## config.mk

```make
export PLATFORM = asap7
export DESIGN_NAME = sum_accumulator
export DESIGN_NICKNAME = d
export VERILOG_FILES = /design/src/rtl/sum_pkg.sv /design/src/rtl/sum_accumulator.sv
export SDC_FILE = /design/constraint.sdc
export NUM_CORES = 1
export LEC_CHECK = 0
export BUFFER_PORTS_ARGS = -buffer_cell BUFx2_ASAP7_75t_R
export CORE_ASPECT_RATIO = 1.2
export CORE_MARGIN = 1
export CORE_UTILIZATION = 30
export CORNER = BC
export CTS_BUF_LIST = BUFx2_ASAP7_75t_R BUFx4_ASAP7_75t_R BUFx8_ASAP7_75t_R
export CTS_CLUSTER_SIZE = 8
export DETAILED_ROUTE_END_ITERATION = 7
export SYNTH_ARGS = -nofsm -noshare
export SYNTH_HDL_FRONTEND = slang
export SYNTH_SLANG_ARGS = --single-unit
```

## constraint.sdc

```tcl
# times in ps, capacitances in fF
create_clock -name clk -period 280 [get_ports clk]
set_input_delay 28 -clock clk [delete_from_list [all_inputs] [get_ports clk]]
set_output_delay 28 -clock clk [all_outputs]
set_load 1 [all_outputs]
```

## src/rtl/sum_pkg.sv

```systemverilog
// Shared widths and handshake state encoding for the sum stage and its accumulator.
package sum_pkg;

    localparam int unsigned OPERAND_W = 8;
    localparam int unsigned SUM_W     = OPERAND_W + 1;

    typedef enum logic {
        ACCUM = 1'b0,
        HOLD  = 1'b1
    } state_e;

endpackage : sum_pkg

```

## src/rtl/sum_accumulator.sv

```systemverilog
// Accumulates COUNT incoming sums (or fewer on flush) into one widened total,
// presented on a valid/ready output held stable until downstream accepts it.
module sum_accumulator
    import sum_pkg::*;
#(
    parameter  int unsigned IN_W  = SUM_W,
    parameter  int unsigned COUNT = 4,
    localparam int unsigned OUT_W = IN_W + $clog2(COUNT)
) (
    input  logic             clk,
    input  logic             rst,
    input  logic [IN_W-1:0]  in_data,
    input  logic             in_valid,
    output logic             in_ready,
    input  logic             flush,
    output logic [OUT_W-1:0] out_data,
    output logic [8:0]       out_beats,
    output logic             out_valid,
    input  logic             out_ready
);

    localparam int unsigned CNT_W = 9;

    state_e             state_q, state_d;
    logic [OUT_W-1:0]   acc_q, acc_d;
    logic [CNT_W-1:0]   cnt_q, cnt_d;
    logic [OUT_W-1:0]   out_data_q, out_data_d;
    logic [CNT_W-1:0]   out_beats_q, out_beats_d;
    logic               out_valid_q, out_valid_d;

    logic               beat;
    logic [OUT_W-1:0]   sum;
    logic               last_beat;

    assign in_ready  = (state_q == ACCUM) & ~rst;
    assign beat      = in_valid & in_ready;
    assign sum       = acc_q + OUT_W'(in_data);
    assign last_beat = (cnt_q == CNT_W'(COUNT - 1));

    // Next-state: accumulate, emit on full count or flush, hold until accepted.
    always_comb begin
        state_d     = state_q;
        acc_d       = acc_q;
        cnt_d       = cnt_q;
        out_data_d  = out_data_q;
        out_beats_d = out_beats_q;
        out_valid_d = out_valid_q;

        unique case (state_q)
            ACCUM: begin
                if (beat && (last_beat || flush)) begin
                    out_data_d  = sum;
                    out_beats_d = cnt_q + CNT_W'(1);
                    out_valid_d = 1'b1;
                    acc_d       = '0;
                    cnt_d       = '0;
                    state_d     = HOLD;
                end else if (beat) begin
                    acc_d = sum;
                    cnt_d = cnt_q + CNT_W'(1);
                end else if (flush && (cnt_q != '0)) begin
                    out_data_d  = acc_q;
                    out_beats_d = cnt_q;
                    out_valid_d = 1'b1;
                    acc_d       = '0;
                    cnt_d       = '0;
                    state_d     = HOLD;
                end
            end
            HOLD: begin
                if (out_ready) begin
                    out_valid_d = 1'b0;
                    state_d     = ACCUM;
                end
            end
            default: state_d = ACCUM;
        endcase
    end

    always_ff @(posedge clk) begin
        if (rst) begin
            state_q     <= ACCUM;
            acc_q       <= '0;
            cnt_q       <= '0;
            out_data_q  <= '0;
            out_beats_q <= '0;
            out_valid_q <= 1'b0;
        end else begin
            state_q     <= state_d;
            acc_q       <= acc_d;
            cnt_q       <= cnt_d;
            out_data_q  <= out_data_d;
            out_beats_q <= out_beats_d;
            out_valid_q <= out_valid_d;
        end
    end

    assign out_data  = out_data_q;
    assign out_beats = out_beats_q;
    assign out_valid = out_valid_q;

endmodule : sum_accumulator
```

Word-level counts from Yosys, hierarchy flattened. Index checks and enable logic that the tools add are counted.

Input bits: 14. Word-level logic and storage cells: 48. Bits in registers: 42. Output and inout bits: 22.

Bitwise gates (word level): 4. Mux-type cells: 22. Reductions and logical operators: 9. Equality and inequality tests: 5. $add $sub $neg: 2.

Operators by type and width (number): 11-bit 2-to-1 mux (6); 9-bit 2-to-1 mux (6); 11-bit by 9-bit adder with 11-bit output (1); 9-bit by 1-bit adder with 9-bit output, second input constant (1); 9-bit by 2-bit equality test with 1-bit output, second input constant (1); 9-bit nonzero test (1); 1-bit 2-to-1 mux (8); 3-bit AND reduction (2); 1-bit case mux with 2 select lines (2); 3-bit by 1-bit inequality test with 1-bit output, second input constant (1); 3-bit by 2-bit inequality test with 1-bit output, second input constant (1); 3-bit nonzero test (1); 1-bit bitwise AND (2); 1-bit logical AND (2); 2-bit by 1-bit inequality test with 1-bit output, second input constant (1); 2-bit inequality test, second input constant (1); 1-bit NOT (2); 2-bit AND reduction (1); 2-bit nonzero test (1); 1-bit logical OR (1).

Longest topological paths before layout. Gate-level depths: netlist of the first run.

Depth in word-level cells: 6. Depth in mapped cells: 9. Depth with buffers taken out: 9.

Worst setup path after synthesis of the first run. Ideal clock, no wire load.

Path type: register -> register. From: reg acc_q[0]. To: reg out_data_q[6] (netlist: out_data[6]). Period minus slack after synthesis: 233.2 ps. Path slack: 46.8 ps. Required time: 265.5 ps. Arrival: 218.7 ps. Cell stages (with the launch flop): 10. Setup time: 14.5 ps. Cell sequence: DFFHQNx1 INVx1 AND2x2 FAx1 AO221x1 AND3x1 OA22x2 XNOR2x2 AO221x1 OAI21x1.

Longest elaborated chain between the ends: 2.

Ends and longest elaborated chain: start, declared (line sum_accumulator.sv:25) `logic [OUT_W-1:0] acc_q, acc_d;`; start signal, assigned (line sum_accumulator.sv:83) `acc_q <= '0;`; start signal, assigned (line sum_accumulator.sv:90) `acc_q <= acc_d;`; 11-bit by 9-bit adder with 11-bit output (line sum_accumulator.sv:37) `assign sum = acc_q + OUT_W'(in_data);`; 11-bit 2-to-1 mux (line sum_accumulator.sv:51) `if (beat && (last_beat || flush)) begin`; end signal, assigned (line sum_accumulator.sv:92) `out_data_q <= out_data_d;`; end, declared (line sum_accumulator.sv:27) `logic [OUT_W-1:0] out_data_q, out_data_d;`.

No other way between the ends. A chain may end at the register's enable or synchronous reset.

Final worst setup path of the first run. Same ends and word-level chain as after synthesis.

==> flow_metrics.env, run 1 <==
export IMPL_dp_hpwl_um=709
export IMPL_power_total_mw=0.509
export IMPL_dr_pass1_iters=4
export IMPL_path_max_fanout=4
export IMPL_synth_nets=359
export IMPL_clkPwrFrac=0.263
export IMPL_layout_cells_non_filler=470
export IMPL_antennaDiodeCount=0
export IMPL_grt_pass1_vias=2997
export IMPL_async_flop_share=0
export IMPL_finalHoldViolCount=0
export IMPL_placed_cells=461
export IMPL_hold_path_class="in2reg"
export IMPL_ir_drop_mv=3.07
export IMPL_swShare=0.323
export IMPL_fp_row_count=48
export IMPL_cts_made_buffers=5
export IMPL_ys_flop_type="DFFHQNx1"
export IMPL_vias=3119
export IMPL_synth_seq_cells=42
export IMPL_drv_cap=0
export IMPL_r2r_cells=9
export IMPL_wl_um=927
export IMPL_slew_viol_final=0
export IMPL_fillers=695
export IMPL_wl_per_cell_um=1.97
export IMPL_synthMostInstantiatedCell="DFFHQNx1"
export IMPL_slew_headroom=0.751
export IMPL_tritoncts="done"
export IMPL_synthTopCellsByCount="42 x DFFHQNx1, 41 x INVx1, 24 x NAND2x1"
export IMPL_synth_top_cells_by_area="DFFHQNx1 29%, NAND2x1 4.9%, AO21x1 4.5%"
export IMPL_drive_above_1_share=0.332
export IMPL_yosysUniqueCellTypes=47
export IMPL_period_share=0.893
export IMPL_period_needed_ps=250
export IMPL_seq_area_frac_synth=0.285
export IMPL_worst_pin_slew_ps=79.6
export IMPL_fp_dieW_um=12.9
export IMPL_hold_depth=4
export IMPL_endpoint_kind="register"
export IMPL_startpoint_type="register"
export IMPL_h_tree_depth=2
export IMPL_clockBufferDepth=2
export IMPL_area_growth_pct=11.4
export IMPL_fin_setup_tns_ps=0
export IMPL_dieArea_um2=195
export IMPL_worstPathRequired_ps=313
export IMPL_fin_area_um2=47.8
export IMPL_status="finished, final reports clean"
export IMPL_arrival_ps=283
export IMPL_dpl_cell_area_um2=47.0
export IMPL_grt_max_degree=21
export IMPL_intPower_mw=0.344
export IMPL_synth_top_area_share=0.285
export IMPL_start_util=0.305
export IMPL_yosysTopAreaCell="DFFHQNx1"
export IMPL_cts_sinks=42
export IMPL_p_switching_mw=0.164
export IMPL_cts_resized=0
export IMPL_setup_viol=0
export IMPL_p_comb_frac=0.248
export IMPL_fp_dieH_um=15.1
export IMPL_io_pin_count=36
export IMPL_clkLatencyLatePin_ps=43
export IMPL_viasPerCell=6.64
export IMPL_power_density_nw_per_um2=10600
export IMPL_ctsRootBufferMaster="BUFx4"
export IMPL_ys_warn_count=1
export IMPL_overflow=0
export IMPL_place_gp_congestion=0.528
export IMPL_syn_area_um2=42.9
export IMPL_track_usage=0.0596
export IMPL_drt_iter0_drc=128
export IMPL_final_antenna_net_count=0
export IMPL_finClkSkew_ps=2.35
export IMPL_portBuffers=35
export IMPL_grt_pass1_wl_um=1490
export IMPL_crit_type="reg2reg"
export IMPL_fmax_mhz=4000
export IMPL_remaining_drc_errors=0
export IMPL_final_net_count=388
export IMPL_p_leak_nw=30.8
export IMPL_rsz0062_at_grt="false"
export IMPL_cts_hold_buf=1
export IMPL_post_cts_setup_buffers=0
export IMPL_synth_area_per_cell_um2=0.125
export IMPL_netlist_instances=344
export IMPL_coreArea_um2=141
export IMPL_seq_power_share=0.488
export IMPL_clk_pin_slew_ps=20
==> kinds of logic (layout without fill, tap and decap cells) <==
family / after synthesis / after routing / share of synthesized area
simple gates: 120 / 120 / 0.265
compound gates: 97 / 97 / 0.283
buf+inv: 65 / 95 / 0.0917
flops: 42 / 42 / 0.285
xor+xnor: 17 / 17 / 0.0639
fa+ha+maj: 3 / 3 / 0.0109
==> area by class of cell <==
cell class	count	area, um2	share of cell area
sequential	42	12.2	0.256
tap	96	2.80	0.0586
inverter	42	1.85	0.0387
multi-input combinational	237	26.7	0.559
clock inverter	3	0.248	0.00519
timing repair buffer	45	3.41	0.0714
clock buffer	5	0.510	0.0107
==> worst paths after layout <==
| kind | startpoint | to | slack (ps) |
|---|---|---|---|
| hold reg to reg | out_beats[6]$_SDFFE_PP0P_ | out_beats[6]$_SDFFE_PP0P_ | 35 |
| setup / recovery | acc_q[0]$_SDFFE_PP0P_ | out_data[6]$_SDFFE_PP0P_ | 30 |
| setup reg to reg | acc_q[0]$_SDFFE_PP0P_ | out_data[6]$_SDFFE_PP0P_ | 30 |
| hold / removal | out_ready | state_q$_SDFF_PP0_ | 10 |
==> power groups by stage <==
stage / Combinational (mW) / Clock [mW] / Sequential, mW
finish: 0.126 / 0.134 / 0.248
global route: 0.133 / 0.142 / 0.249
CTS: 0.127 / 0.137 / 0.249
detailed placement: 0.126 / 0 / 0.258
global placement: 0.125 / 0 / 0.258
floorplan: 0.109 / 0 / 0.252
==> state kept, by name, summed over array words and instances (netlist names) <==
register	flops
state_q	1
acc_q	11
cnt_q	9
out_valid	1
out_beats	9
out_data	11
==> placed cells by master, fill, tap and decap left out, types with 6 or more instances in the layout <==
cell type | synthesis | routed
DFFHQNx1 | 42 | 42
INVx1 | 41 | 41
BUFx2 | 13 | 36
NAND2x1 | 24 | 24
AO21x1 | 22 | 22
AND3x1 | 21 | 21
OR3x1 | 17 | 17
AND2x2 | 12 | 12
NOR2x1 | 11 | 11
AO32x1 | 11 | 11
XNOR2x2 | 10 | 10
OAI22x1 | 10 | 10
BUFx3 | 5 | 9
OA211x2 | 8 | 8
OR2x2 | 8 | 8
AO22x1 | 7 | 7
AO221x1 | 7 | 7
OAI21x1 | 7 | 7
AND4x1 | 6 | 6
XOR2x2 | 6 | 6
OA21x2 | 6 | 6
==> stage by stage <==
step	setup WS, ps	hold slack (ps)	utilization
6_report	30.0	10.5	0.340
5_1_grt	21.4	9.67	0.340
4_1_cts	30.4	10.1	0.340
3_5_place_dp	33.4	35.1	0.334
3_3_place_gp	38.0	34.9	0.334
2_1_floorplan	46.8	32.8	-
==> layer usage <==
layer	vias up	wire, um	track usage	part of all wire
M5	0	23	0.0152	0.025
M6	0	0	0	0
M1	1274	-	-	-
M3	129	482	0.127	0.52
M4	22	55	0.0152	0.059
M7	-	0	0	0
M2	1694	364	0.130	0.39
==> critical path: stages, from the launching register on <==
cell and delay [ps]:
DFFHQNx1 44, INVx1 14, AND2x2 20, FAx1 28, AO221x1 28, AND3x1 23, OA22x2 23, XNOR2x2 27
AO221x1 23, OAI21x1 6
No activity file was read; power rests on OpenSTA's default activity.
==> run 2: changes to the inputs <==
CELL_PAD_IN_SITES_DETAIL_PLACEMENT = 0   (was default)
CELL_PAD_IN_SITES_GLOBAL_PLACEMENT = 1   (was default)
CORE_UTILIZATION = 48   (was 30)
GPL_ROUTABILITY_DRIVEN = 0   (was default)
PLACE_DENSITY_LB_ADDON = 0.1   (was default)
==> run 2 against run 1 <==
Compared with the run above:
- cell count is 4.5% lower
- die area decreased by 33%
- first-iteration DRC count fell by 43%
- sequential share of layout area is 0.42 points higher
==> flow_metrics.env, run 2 (synthesis results as in run 1) <==
export IMPL_fin_setup_tns_ps=0
export IMPL_use_m2=0.186
export IMPL_io_pin_count=36
export IMPL_arrival_ps=283
export IMPL_grtUsagem3=0.183
export IMPL_vias=3152
export IMPL_use_m4=0.0209
export IMPL_hold_path_class="in2reg"
export IMPL_clkLatencyLatePin_ps=42
export IMPL_drive_above_1_share=0.330
export IMPL_fillers=510
export IMPL_cts_sinks=42
export IMPL_rsz0062_at_grt="false"
export IMPL_clockBufferDepth=2
export IMPL_ff_latch_area_um2=12.2
export IMPL_drt_iter0_drc=73
export IMPL_place_ws_ps=32.6
export IMPL_r2r_start="acc_q[0]$_SDFFE_PP0P_"
export IMPL_slew_viol_final=0
export IMPL_final_antenna_net_count=0
export IMPL_portBuffers=35
export IMPL_startpoint_type="register"
export IMPL_multiInputGateArea_um2=26.7
export IMPL_worstPathRequired_ps=310
export IMPL_final_cell_mix="42 x DFFHQNx1, 42 x BUFx2, 41 x INVx1, 24 x NAND2x1, 22 x AO21x1"
export IMPL_endpoint_kind="register"
export IMPL_clk_pin_slew_ps=32
export IMPL_coreArea_um2=88.1
export IMPL_r2r_cells=9
export IMPL_fmax_mhz=3950
export IMPL_h_tree_depth=2
export IMPL_fp_dieH_um=12.4
export IMPL_power_density_nw_per_um2=10400
export IMPL_drv_cap=0
export IMPL_remaining_drc_errors=0
export IMPL_p_leak_nw=30.6
export IMPL_cp_startpoint="acc_q[0]$_SDFFE_PP0P_"
export IMPL_post_route_util=0.534
export IMPL_r2r_slack_ps=27
export IMPL_final_net_count=387
export IMPL_overflow=0
export IMPL_grt_busiest_layer="M2"
export IMPL_tritoncts="done"
export IMPL_dr_pass1_iters=4
export IMPL_viasPerCell=7.02
export IMPL_setup_ws_ps=27.1
export IMPL_worst_pin_slew_ps=88.1
export IMPL_grt_pass1_wl_um=1420
export IMPL_endpoint="out_data[6]$_SDFFE_PP0P_"
export IMPL_fp_row_count=38
export IMPL_setup_viol=0
export IMPL_period_share=0.903
export IMPL_finalHoldViolCount=0
export IMPL_r2r_end="out_data[6]$_SDFFE_PP0P_"
export IMPL_area_growth_pct=9.58
export IMPL_antennaDiodeCount=0
export IMPL_period_needed_ps=253
export IMPL_ctsRootBufferMaster="BUFx2"
export IMPL_start_util=0.487
export IMPL_path_max_fanout=4
export IMPL_slew_headroom=0.725
export IMPL_wl_um=886
export IMPL_cts_made_buffers=5
export IMPL_wl_per_cell_um=1.97
export IMPL_ir_drop_mv=2.86
export IMPL_grt_pass1_vias=2931
export IMPL_crit_type="reg2reg"
export IMPL_finClkSkew_ps=4.11
export IMPL_status="finished, final reports clean"
export IMPL_hold_start="rst"
export IMPL_grt_max_degree=21
export IMPL_dieArea_um2=131
export IMPL_dp_hpwl_um=668
export IMPL_fp_dieW_um=10.6
export IMPL_track_usage=0.0852
==> run 2: cell types whose count changed in the layout (fill, tap and decap cells not counted) <==
cell	delta
BUFx6f	+1
INVx3	+1
INVx2	-1
BUFx4	-5
BUFx3	-2
INVx5	-1
BUFx2	+6
==> run 2: worst min path at each step <==
stage	end	slack, ps	depth (start not counted)
2_1_floorplan	state_q$_SDFF_PP0_	33	2
3_3_place_gp	out_data[6]$_SDFFE_PP0P_	35	1
3_5_place_dp	out_data[6]$_SDFFE_PP0P_	35	1
4_1_cts	state_q$_SDFF_PP0_	0.03	3
5_1_grt	acc_q[0]$_SDFFE_PP0P_	10	3
6_report	acc_q[9]$_SDFFE_PP0P_	11	3
==> run 2: final cells by class <==
cell class / instances / area share
Sequential cell: 42 / 0.260
Clock inverter: 2 / 0.00341
Inverter: 42 / 0.0394
Multi-Input combinational cell: 237 / 0.568
Timing Repair Buffer: 44 / 0.0719
Tap cell: 76 / 0.0471
Clock buffer: 6 / 0.00930
==> run 2: repair_timing <==
item,CTS,global route
gates resized for setup,0,0
hold buffers,0,1
setup buffers,0,0
endpoints found under the hold margin,0,1
setup endpoints to repair,0,0
==> run 2: routing by layer <==
| layer | routed length [um] | part of all wire |
|---|---|---|
| M7 | 0 | 0 |
| M6 | 0 | 0 |
| M5 | 19 | 0.021 |
| M4 | 67 | 0.076 |
| M3 | 450 | 0.51 |
| M2 | 347 | 0.39 |
==> run 2: power by group <==
group	leakage (nW)	internal (mW)	switching (mW)
clock network	0.375	0.0334	0.0822
logic	23.3	0.0558	0.0698
registers	6.90	0.239	0.00973
==> run 2: critical path, stage by stage (launching register included) <==
cell and delay [ps]:
DFFHQNx1 46, INVx1 14, AND2x2 20, FAx1 27, AO221x1 28, AND3x1 25
OA22x2 24, XNOR2x2 27, AO221x1 24, OAI21x1 6
==> run 2: per-stage QoR <==
step                      cell area, um2  instances  hold WS [ps]  power, mW
after floorplan                     42.9        344          32.8      0.362
after global placement              46.3        440          34.8      0.383
after detailed placement            46.3        440          35.0      0.383
after CTS                           46.9        448        0.0326      0.491
after global routing                47.0        449          10.1      0.504
final                               47.0        449          11.2      0.490
==> run 3: changes to the inputs <==
GPL_TIMING_DRIVEN = 0   (was default)
==> run 3 against run 2 <==
Compared with the run above:
- clock skew up 0.56 ps
- global-route usage grew 0.26 points
- hold slack lost 2.7 ps
- critical path type unchanged
- largest power group unchanged
==> flow_metrics.env, run 3 (synthesis results as in run 1) <==
export IMPL_clkLatencyLatePin_ps=43
export IMPL_period_share=0.904
export IMPL_track_usage=0.0878
export IMPL_slew_headroom=0.831
export IMPL_setup_viol=0
export IMPL_ctsRootBufferMaster="BUFx2"
export IMPL_path_max_fanout=4
export IMPL_fin_setup_tns_ps=0
export IMPL_fp_dieH_um=12.4
export IMPL_dp_hpwl_um=682
export IMPL_dr_pass1_iters=3
export IMPL_fp_dieW_um=10.6
export IMPL_dpl_cell_area_um2=47.6
export IMPL_ir_drop_mv=3.41
export IMPL_layout_commonest_cell="BUFx2"
export IMPL_finClkSkew_ps=4.67
export IMPL_post_route_util=0.549
export IMPL_p_leak_nw=32.1
export IMPL_power_density_nw_per_um2=10300
export IMPL_vias=3199
export IMPL_final_antenna_net_count=0
export IMPL_clockBufferDepth=2
export IMPL_h_tree_depth=2
export IMPL_hold_path_class="in2reg"
export IMPL_power_total_mw=0.497
export IMPL_layout_cells_non_filler=464
export IMPL_wl_um=911
export IMPL_final_cell_mix="54 x BUFx2, 42 x DFFHQNx1, 41 x INVx1, 24 x NAND2x1, 22 x AO21x1"
export IMPL_whs_ps=8.52
export IMPL_status="finished, final reports clean"
export IMPL_worst_pin_slew_ps=54.2
export IMPL_finalHoldViolCount=0
export IMPL_viasPerCell=6.89
export IMPL_tritoncts="done"
export IMPL_fp_row_count=38
export IMPL_wl_per_cell_um=1.96
export IMPL_arrival_ps=285
export IMPL_place_ws_ps=31.1
export IMPL_crit_type="reg2reg"
export IMPL_rsz0062_at_grt="false"
export IMPL_drt_iter0_drc=45
export IMPL_dieArea_um2=131
export IMPL_worstPathRequired_ps=312
export IMPL_overflow=0
export IMPL_fin_area_um2=48.4
export IMPL_antennaDiodeCount=0
export IMPL_start_util=0.487
export IMPL_cts_made_buffers=5
export IMPL_portBuffers=34
export IMPL_endpoint_kind="register"
export IMPL_setup_ws_ps=26.9
export IMPL_slew_viol_final=0
export IMPL_drive_above_1_share=0.356
export IMPL_period_needed_ps=253
export IMPL_grt_max_degree=15
export IMPL_grt_pass1_vias=3010
export IMPL_final_net_count=402
export IMPL_placed_cells=454
export IMPL_coreArea_um2=88.1
export IMPL_grt_pass1_wl_um=1440
export IMPL_area_growth_pct=12.7
export IMPL_startpoint_type="register"
export IMPL_clk_pin_slew_ps=33
export IMPL_remaining_drc_errors=0
export IMPL_fmax_mhz=3950
export IMPL_io_pin_count=36
export IMPL_cts_sinks=42
export IMPL_drv_cap=0
==> run 3: cell types whose count changed in the layout (fill, tap and decap cells not counted), sizes merged <==
cell	delta
BUF	+14
INV	+1
==> run 3: timing repair <==
action	CTS	global route
hold buffers	2	0
setup buffers	0	0
gates resized for setup	0	0
endpoints found under the hold margin	6	0
==> run 3: report_power, final <==
group	leakage, nW	switching, mW	internal [mW]
Clock	0.397	0.0845	0.0314
Sequential	6.90	0.00460	0.239
Combinational	24.8	0.0764	0.0608
==> run 3: cell type report <==
cell class | instances | area [um2]
timing repair buffer | 36 | 2.62
clock inverter | 3 | 0.248
multi-input combinational | 237 | 26.7
inverter | 42 | 1.85
clock buffer | 5 | 0.365
tap | 76 | 2.22
fill | 527 | 39.7
buffer | 23 | 2.08
sequential | 42 | 12.2
==> run 3: metal layers <==
metal | global-route usage | wire length (um) | vias to the layer above
M7 | 0 | 0 | -
M3 | 0.190 | 471 | 113
M6 | 0 | 0 | 0
M5 | 0.0218 | 20 | 0
M2 | 0.193 | 368 | 1765
M1 | - | - | 1301
M4 | 0.0194 | 50 | 20
==> run 3: final timing paths <==
check / start / to / slack, ps / cells past startpoint
min reg2reg: out_data[6]$_SDFFE_PP0P_ / out_data[6]$_SDFFE_PP0P_ / 36 / 1
min: rst / acc_q[8]$_SDFFE_PP0P_ / 9 / 3
max reg2reg: acc_q[0]$_SDFFE_PP0P_ / out_data[6]$_SDFFE_PP0P_ / 27 / 9
max: acc_q[0]$_SDFFE_PP0P_ / out_data[6]$_SDFFE_PP0P_ / 27 / 9
==> run 3: worst max-delay path: stages (launching register included) <==
cell and delay, ps:
DFFHQNx1 47, INVx1 14, AND2x2 20, FAx1 27, AO221x1 27, AND3x1 23, OA22x2 23, XNOR2x2 28
AO221x1 25, OAI21x1 7
